`config.mk`:
```
export PLATFORM = ihp-sg13g2
export DESIGN_NAME = instr_fetch_unit
export DESIGN_NICKNAME = d
export VERILOG_FILES = /design/src/rtl/instr_fetch_unit_pkg.sv /design/src/rtl/instr_fetch_unit.sv
export SDC_FILE = /design/constraint.sdc
export NUM_CORES = 1
export LEC_CHECK = 0
export ABC_AREA = 1
export BUFFER_PORTS_ARGS = -buffer_cell sg13g2_buf_2
export CORE_ASPECT_RATIO = 0.7
export CORE_MARGIN = 35
export CORE_UTILIZATION = 45
export DETAILED_ROUTE_END_ITERATION = 12
export GPL_TIMING_DRIVEN = 1
export PLACE_DENSITY = 0.69
export SETUP_SLACK_MARGIN = 0.3
export SKIP_LAST_GASP = 1
export SLEW_MARGIN = 20
export SYNTH_ARGS = -nofsm -noshare
export SYNTH_HDL_FRONTEND = slang
export SYNTH_SLANG_ARGS = --single-unit
```
`constraint.sdc`:
```
create_clock -name clk -period 1.38 [get_ports clk]
set_input_delay 0.276 -clock clk [delete_from_list [all_inputs] [get_ports clk]]
set_output_delay 0.276 -clock clk [all_outputs]
set_load 0.05 [all_outputs]
```
`src/rtl/instr_fetch_unit_pkg.sv`:
```
`default_nettype none
// ============================================================================
// Module      : instr_fetch_unit_pkg
// Description : Shared CPU constants for the fetch path: opcode values,
//               instruction geometry and the fetch state encoding.
// Revision    : 1.0 - initial release
// ============================================================================
package instr_fetch_unit_pkg;

  // Instruction geometry: one word is assembled from byte-wide reads
  localparam int unsigned INSTR_WIDTH     = 32;
  localparam int unsigned BYTES_PER_INSTR = 4;

  // Opcode constants (bits 6:0 of an instruction)
  localparam logic [6:0] OPC_HALT   = 7'b0000001;
  localparam logic [6:0] OPC_OP_IMM = 7'b0010011;
  localparam logic [6:0] OPC_OP     = 7'b0110011;

  // Fetch state encoding
  typedef enum logic [2:0] {
    ST_IDLE   = 3'd0,
    ST_FETCH  = 3'd1,
    ST_ISSUE  = 3'd2,
    ST_HALTED = 3'd3,
    ST_FAULT  = 3'd4
  } fetch_state_e;

  // Extract the 7-bit opcode field from an assembled instruction
  function automatic logic [6:0] opcode_of(input logic [INSTR_WIDTH-1:0] instr);
    return instr[6:0];
  endfunction

endpackage
`default_nettype wire

```
`src/rtl/instr_fetch_unit.sv`:
```
`default_nettype none
// ============================================================================
// Module      : instr_fetch_unit
// Description : Fetches 32-bit instructions as four little-endian byte reads
//               at the PC, presents them to the core for one cycle and feeds
//               the opcode back to the PC. The PC is held (HALT opcode driven)
//               at all times except the single ISSUE cycle. A fetched HALT or
//               a memory timeout parks the unit until reset.
// Revision    : 1.0 - initial release
// ============================================================================
module instr_fetch_unit
  import instr_fetch_unit_pkg::*;
#(
  parameter int unsigned ADDR_WIDTH  = 7,
  parameter logic [6:0]  HALT_OPCODE = OPC_HALT,
  parameter int unsigned TIMEOUT     = 15
) (
  input  logic                   clk,
  input  logic                   rst,
  input  logic [ADDR_WIDTH-1:0]  pc_in,
  output logic                   mem_req,
  output logic [ADDR_WIDTH-1:0]  mem_addr,
  input  logic                   mem_ack,
  input  logic [7:0]             mem_rdata,
  output logic [INSTR_WIDTH-1:0] instr_out,
  output logic                   instr_valid,
  output logic [6:0]             opcode_out,
  output logic                   halted,
  output logic                   fault
);

  localparam logic [7:0] TIMEOUT_LIMIT = 8'(TIMEOUT);
  localparam logic [1:0] LAST_BYTE     = 2'(BYTES_PER_INSTR - 1);
  localparam int unsigned SHADOW_WIDTH = INSTR_WIDTH - 8;

  fetch_state_e            state_q, state_d;
  logic [1:0]              byte_idx_q, byte_idx_d;
  logic [7:0]              tmo_q, tmo_d;
  logic [SHADOW_WIDTH-1:0] shadow_q, shadow_d;
  logic [INSTR_WIDTH-1:0]  instr_q, instr_d;
  logic [7:0]              tmo_inc;

  assign tmo_inc = tmo_q + 8'd1;

  // State and datapath registers; reset discards any partially assembled word
  always_ff @(posedge clk or negedge rst) begin
    if (!rst) begin
      state_q    <= ST_IDLE;
      byte_idx_q <= 2'd0;
      tmo_q      <= 8'd0;
      shadow_q   <= '0;
      instr_q    <= '0;
    end else begin
      state_q    <= state_d;
      byte_idx_q <= byte_idx_d;
      tmo_q      <= tmo_d;
      shadow_q   <= shadow_d;
      instr_q    <= instr_d;
    end
  end

  // Next-state, byte assembly and timeout counting
  always_comb begin
    state_d    = state_q;
    byte_idx_d = byte_idx_q;
    tmo_d      = tmo_q;
    shadow_d   = shadow_q;
    instr_d    = instr_q;
    case (state_q)
      ST_IDLE: begin
        state_d    = ST_FETCH;
        byte_idx_d = 2'd0;
        tmo_d      = 8'd0;
      end
      ST_FETCH: begin
        if (mem_ack) begin
          // An ack always beats a timeout landing in the same cycle
          tmo_d = 8'd0;
          case (byte_idx_q)
            2'd0:    shadow_d[7:0]   = mem_rdata;
            2'd1:    shadow_d[15:8]  = mem_rdata;
            2'd2:    shadow_d[23:16] = mem_rdata;
            default: instr_d         = {mem_rdata, shadow_q};
          endcase
          if (byte_idx_q == LAST_BYTE) begin
            state_d    = ST_ISSUE;
            byte_idx_d = 2'd0;
          end else begin
            byte_idx_d = byte_idx_q + 2'd1;
          end
        end else begin
          tmo_d = tmo_inc;
          if (tmo_inc == TIMEOUT_LIMIT) begin
            state_d = ST_FAULT;
          end
        end
      end
      ST_ISSUE: begin
        byte_idx_d = 2'd0;
        tmo_d      = 8'd0;
        if (opcode_of(instr_q) == HALT_OPCODE) begin
          state_d = ST_HALTED;
        end else begin
          state_d = ST_FETCH;
        end
      end
      ST_HALTED: state_d = ST_HALTED;
      ST_FAULT:  state_d = ST_FAULT;
      default:   state_d = ST_IDLE;
    endcase
  end

  // Outputs decoded from the state register; the PC is frozen outside ISSUE
  always_comb begin
    mem_req     = 1'b0;
    mem_addr    = '0;
    instr_valid = 1'b0;
    opcode_out  = HALT_OPCODE;
    halted      = 1'b0;
    fault       = 1'b0;
    case (state_q)
      ST_FETCH: begin
        mem_req  = 1'b1;
        // pc_in is stable here because the PC sees the HALT opcode
        mem_addr = pc_in + ADDR_WIDTH'(byte_idx_q);
      end
      ST_ISSUE: begin
        instr_valid = 1'b1;
        opcode_out  = opcode_of(instr_q);
      end
      ST_HALTED: halted = 1'b1;
      ST_FAULT:  fault  = 1'b1;
      default: ;
    endcase
  end

  assign instr_out = instr_q;

endmodule
`default_nettype wire
```
==> reports/metrics.cfg, run 1 <==
[cts]
clk_latency_ns=0.33
ctsHoldBuffers=0
clockRootBuffer=buf_4
numCtsBuffers=17
cts_tree=built
clk_pin_slew_ns=0.03
cts.htree.levels=4
cts_num_sinks=69
max-clock-path-buffers=2

[worst_setup_path]
cp.required_ns=1.10
reg2reg_from=state_q[1]
arrival_ns=1.24
critPathLaunchType=flop
cp_max_fo=2
max_stage_delay_ns=0.20
reg2reg_to=state_q[2]
critical_path_class=flop to primary output
cp_slowest_cell=dfrbpq_2
reg2reg_depth=15
crit_chain=nand2_2, o21ai_1, buf_1, buf_1, buf_2, nand2_2, inv_2, nor2_2, nor3_2, buf_8
worst_setup_path_end_kind=primary output
rrSetupSlack_ns=0.11

[sta]
drv_slew=0
setup_violations=6
finalClockSkew_ns=0.00512
setup_ws_ns=-0.138
fin_crit_sh=1.10
grt_setup_unrepaired=yes
clock.fmax_ghz=0.659
finalHoldViolCount=0
worst_slew_pin_slew_ns=0.227
slew_headroom=0.909
drv_fanout=1
tns_ns=-0.578
finalCriticalPeriod_ns=1.52

[floorplanning]
die_w_microns=205
die_h_microns=164
io-pin-count=68
start_util=0.469
rows=24
n_tap_cell=0
core_sq_um=12200
die_area_sq_um=33600

[placement]
gp_congestion=0.539
dp_hpwl_microns=9450
port_buffers=67

[drt]
wl_metal3_microns=6590
avgViaCountPerCell=5.52
wirelength_microns=13600
drc_errors=0
routedWlPerCell_microns=26.6
first_iter_violations=192
wl_metal2_microns=6560
ant_nets=0
metal4_length_microns=441
route.vias.total=2824
drt-pass1-iter-count=4

[synthesis]
avgSynthCellArea_sq_um=17.4
synthesis.instances=328
synth.yosys.seq_area_share=0.591
synth_cell_type_count=23
yosys_warnings=1
ys_ff_latch=69
synth_fp_nets=346
netlist_area_sq_um=5720

[pwr]
switching_share=0.317
p_total_mw=8.84
p_clk_frac=0.165
p_int_mw=6.03
ir_drop_mv=19.8
p_switching_mw=2.81
leakage_nw=321
sequentialPowerShare=0.462
power_frac_comb=0.373
pwr_density_cell_nw_per_um2=1050

[layout]
fin_nets=521
area_delta_synth_final_pct=46.9
antenna_cells=0
multi_input_area_sq_um=2160
drive_gt1_frac=0.406
final_cell_mix=buf_2 (65), dfrbpq_1 (64), buf_1 (61), buf_8 (50)
final_util=0.689
layout_commonest_cell=buf_2
ff_latch_area_sq_um=3390
n_fill_cell=530

[run_status]
status=complete, but fails checks
violations=max-fanout violations, negative setup slack

[worst_hold_path]
hold_path_class=input pin to asynchronous set/reset pin

[grt]
grt_pass1_vias=2909
grt_max_degree=17
grt_overflow=0
antenna_found_initial=0
grt_usage=0.0516
grt_pass1_wl_microns=19500

[run]
cap_violations=0

-- final cells by class --
| class | instances | area share |
|---|---|---|
| flip-flops and latches | 69 | 0.403 |
| repair buffers | 168 | 0.254 |
| inverters | 42 | 0.0315 |
| clock buffers | 17 | 0.0466 |
| multi-input cells | 205 | 0.257 |
| clock inverters | 11 | 0.00713 |
-- Yosys cell counts --
master | number | area [sq um]
nor3_1 | 13 | 118
nor2_1 | 31 | 225
nand4_1 | 2 | 21.8
a21oi_2 | 1 | 14.5
buf_4 | 8 | 116
mux2_1 | 17 | 308
inv_4 | 1 | 10.9
nand3_1 | 16 | 145
nor3_2 | 2 | 32.7
nor2b_2 | 2 | 25.4
nor2_2 | 4 | 43.5
buf_8 | 3 | 70.8
nand2_2 | 5 | 54.4
inv_2 | 3 | 21.8
nand2b_1 | 1 | 9.07
buf_1 | 1 | 7.26
inv_1 | 38 | 207
o21ai_1 | 40 | 363
dfrbpq_1 | 69 | 3380
a22oi_1 | 1 | 10.8
a21oi_1 | 12 | 109
nor2b_1 | 2 | 18.1
nand2_1 | 56 | 406
-- cells by family (layout without fill, tap and decap cells) --
kind of cell	count (synthesis)	in the layout	share of synthesized area
buffers and inverters	54	238	0.0758
DFF	69	69	0.591
muxes	17	17	0.0539
and+or+nand+nor	134	134	0.192
AOI/OAI and AO/OA	54	54	0.0869
-- layer usage --
metal   vias to the layer above  GRT usage  share of wire
Metal2                     1280      0.116           0.48
Metal3                       57     0.0929           0.48
Metal4                        2          0          0.032
Metal5                        -          0        0.00051
Metal1                     1485          -              -
-- metrics by stage --
step | cells | setup slack (ns) | hold WS (ns) | cell area (sq um)
floorplan | 328 | 0.0913 | 0.266 | 5790
finish | 512 | -0.138 | 0.156 | 8400
global route | 512 | -0.258 | 0.130 | 8400
detailed placement | 420 | 0.0103 | 0.280 | 6500
CTS | 489 | -0.123 | 0.146 | 7860
global placement | 420 | 0.0375 | 0.277 | 6500
-- worst max-delay path: cells and delay by family (launching register included) --
family / cells / cell delay, ns
simple gates: 4 / 0.22
buf+inv: 5 / 0.38
flops: 1 / 0.20
compound gates: 1 / 0.11
-- worst max path at each step --
| stage | cells past startpoint | start | to | slack [ns] |
|---|---|---|---|---|
| after floorplan | 6 | pc_in[0] | mem_addr[4] | 0.09 |
| final | 10 | byte_idx_q[0] | mem_addr[3] | -0.14 |
| after CTS | 8 | byte_idx_q[0] | mem_addr[6] | -0.12 |
| after global routing | 7 | byte_idx_q[0] | mem_addr[5] | -0.26 |
| after global placement | 9 | pc_in[0] | mem_addr[6] | 0.04 |
| after detailed placement | 9 | pc_in[0] | mem_addr[6] | 0.01 |
-- power by group through the flow --
stage / clock (mW) / sequential [mW] / combinational, mW
after CTS: 1.48 / 4.06 / 2.95
after global routing: 1.56 / 4.14 / 3.55
after detailed placement: 0 / 4.10 / 2.42
final: 1.46 / 4.09 / 3.30
after floorplan: 0 / 4.64 / 1.11
after global placement: 0 / 4.08 / 2.37
-- sequential cells by signal, indices dropped and copies added, names as in the netlist --
name / flops
byte_idx_q: 2
instr_out: 32
shadow_q: 24
state_q: 3
tmo_q: 8
-- what timing repair did --
action                                  CTS  global route
pin swaps                                13            22
resized for setup                        94            61
setup buffers                            41            23
endpoints found under the setup margin   56            84
(Power assumes the default switching activity.)
==> run 2: changes to the inputs <==
--- a/config.mk
+++ b/config.mk
@@ -13,7 +13,6 @@
 export DETAILED_ROUTE_END_ITERATION = 12
 export GPL_TIMING_DRIVEN = 1
 export PLACE_DENSITY = 0.69
-export SETUP_SLACK_MARGIN = 0.3
 export SKIP_LAST_GASP = 1
 export SLEW_MARGIN = 20
 export SYNTH_ARGS = -nofsm -noshare
==> run 2 against run 1 <==
Global-route usage decreased by 0.47 points; the run still ends with max-fanout violations, negative setup slack unresolved; combinational power is 21% lower; clock power barely moved; via count is 8.6% lower; largest cell class unchanged; critical endpoint is now mem_addr[6]; clock skew decreased by 0.0012 ns; non-clock buffer count down 53; maximum frequency is 0.29% higher; die area unchanged; wire length is 13% lower; worst setup slack improved by 0.0044 ns; sequential power about the same; count of clock-buffer cells in the layout stayed put.
==> reports/metrics.cfg, run 2 (synthesis results as in run 1) <==
[run_status]
status=complete, but fails checks
violations=max-fanout violations, negative setup slack

[worst_setup_path]
arrival_ns=1.24
critical_path_class=flop to primary output
cp_common_cell=nand3_1
cp_slowest_cell=dfrbpq_1
critical_path.top_delay_family=simple AND/OR/NAND/NOR gates
cp.required_ns=1.10
critPathLaunchType=flop
crit_chain=nand2_2, o21ai_1, nand3_1, nor2b_2, nand3_1, nand2_1, nor2_2, buf_8
crit_buf_inv=1
cp_max_fo=5
max_stage_delay_ns=0.19
worst_setup_path_end_kind=primary output

[floorplanning]
n_tap_cell=0
die_area_sq_um=33600
rows=24
start_util=0.469
die_h_microns=164
io-pin-count=68
core_sq_um=12200
die_w_microns=205

[pwr]
ir_drop_mv=28.5
pwr_density_cell_nw_per_um2=1140
leakage_nw=362
p_total_mw=8.14

[layout]
area_delta_synth_final_pct=24.8
multi_input_area_sq_um=1960
n_fill_cell=656
final_cell_mix=buf_2 (66), dfrbpq_1 (65), nand2_1 (56), inv_1 (47), o21ai_1 (40)
ff_latch_area_sq_um=3390
final_util=0.585
fin_nets=468
fin_cells=459
final_area_sq_um=7140
largest_register_ffs=32
layout_commonest_cell=buf_2
antenna_cells=0
drive_gt1_frac=0.277

[drt]
wirelength_microns=11900
route.vias.total=2581
drc_errors=0
drt-pass1-iter-count=4
routedWlPerCell_microns=25.9
first_iter_violations=89
ant_nets=0
avgViaCountPerCell=5.62

[sta]
drv_fanout=1
clock.fmax_ghz=0.661
whs_ns=0.199
finalCriticalPeriod_ns=1.51
finalClockSkew_ns=0.00392
finalHoldViolCount=0
worst_slew_pin_slew_ns=0.240
drv_slew=0
fin_crit_sh=1.10
setup_ws_ns=-0.134
slew_headroom=0.904
tns_ns=-0.446
grt_setup_unrepaired=yes
setup_violations=4

[grt]
grt_pass1_wl_microns=17700
grt_max_degree=17
antenna_found_initial=0
grt_usage=0.0469
grt_pass1_vias=2780
grt_overflow=0

[run]
cap_violations=0

[cts]
cts_tree=built
cts.htree.levels=4
clockRootBuffer=buf_4
cts_num_sinks=69
clk_pin_slew_ns=0.03
clk_latency_ns=0.33
numCtsBuffers=17
max-clock-path-buffers=2

[placement]
dp_hpwl_microns=9250
pre_cts_slack_ns=-0.0178
dp_cells=417
port_buffers=67
gp_congestion=0.546
placed_area_sq_um=6400

[worst_hold_path]
hold_path_class=input pin to asynchronous set/reset pin

[run 2: final timing paths]
check	from	slack (ns)	end	depth (start not counted)
min in group clk	mem_rdata[0]	0.20	shadow_q[0]	3
worst min-delay path	rst	0.20	instr_out[30]	1
worst min register to register	shadow_q[9]	0.29	shadow_q[9]	2
max in group asynchronous	rst	0.77	instr_out[17]	3
worst max-delay path	byte_idx_q[0]	-0.13	mem_addr[6]	8
worst max register to register	state_q[1]	0.18	state_q[2]	14
[run 2: routing by layer]
layer,track usage,vias up,wire length (microns)
Metal5,0,-,0
Metal4,0,0,52
Metal3,0.0897,15,6350
Metal2,0.0985,1188,5480
Metal1,-,1378,-
[run 2: report_power, final]
group / total, mW / internal [mW] / switching, mW
Sequential: 4.06 / 3.79 / 0.269
Clock: 1.46 / 0.896 / 0.567
Combinational: 2.62 / 0.881 / 1.73
[run 2: worst reg2reg max path, delay by kind of cell (launching register included)]
family,cells,stage delay (ns)
buffers and inverters,5,0.33
AND/OR/NAND/NOR,9,0.52
flip-flops,1,0.20
[run 2: layout make-up]
type,count,share of cell area
clock inverter,11,0.00839
timing repair buffer,115,0.153
multi-input combinational,205,0.275
clock buffer,17,0.0549
inverter,42,0.0346
sequential,69,0.475
[run 2: what timing repair did]
action	4_1_cts	5_1_grt
setup buffers	9	5
hold buffers	0	0
resized for setup	23	8
endpoints found under the setup margin	15	15
endpoints found under the hold margin	0	0
pin swaps	6	4
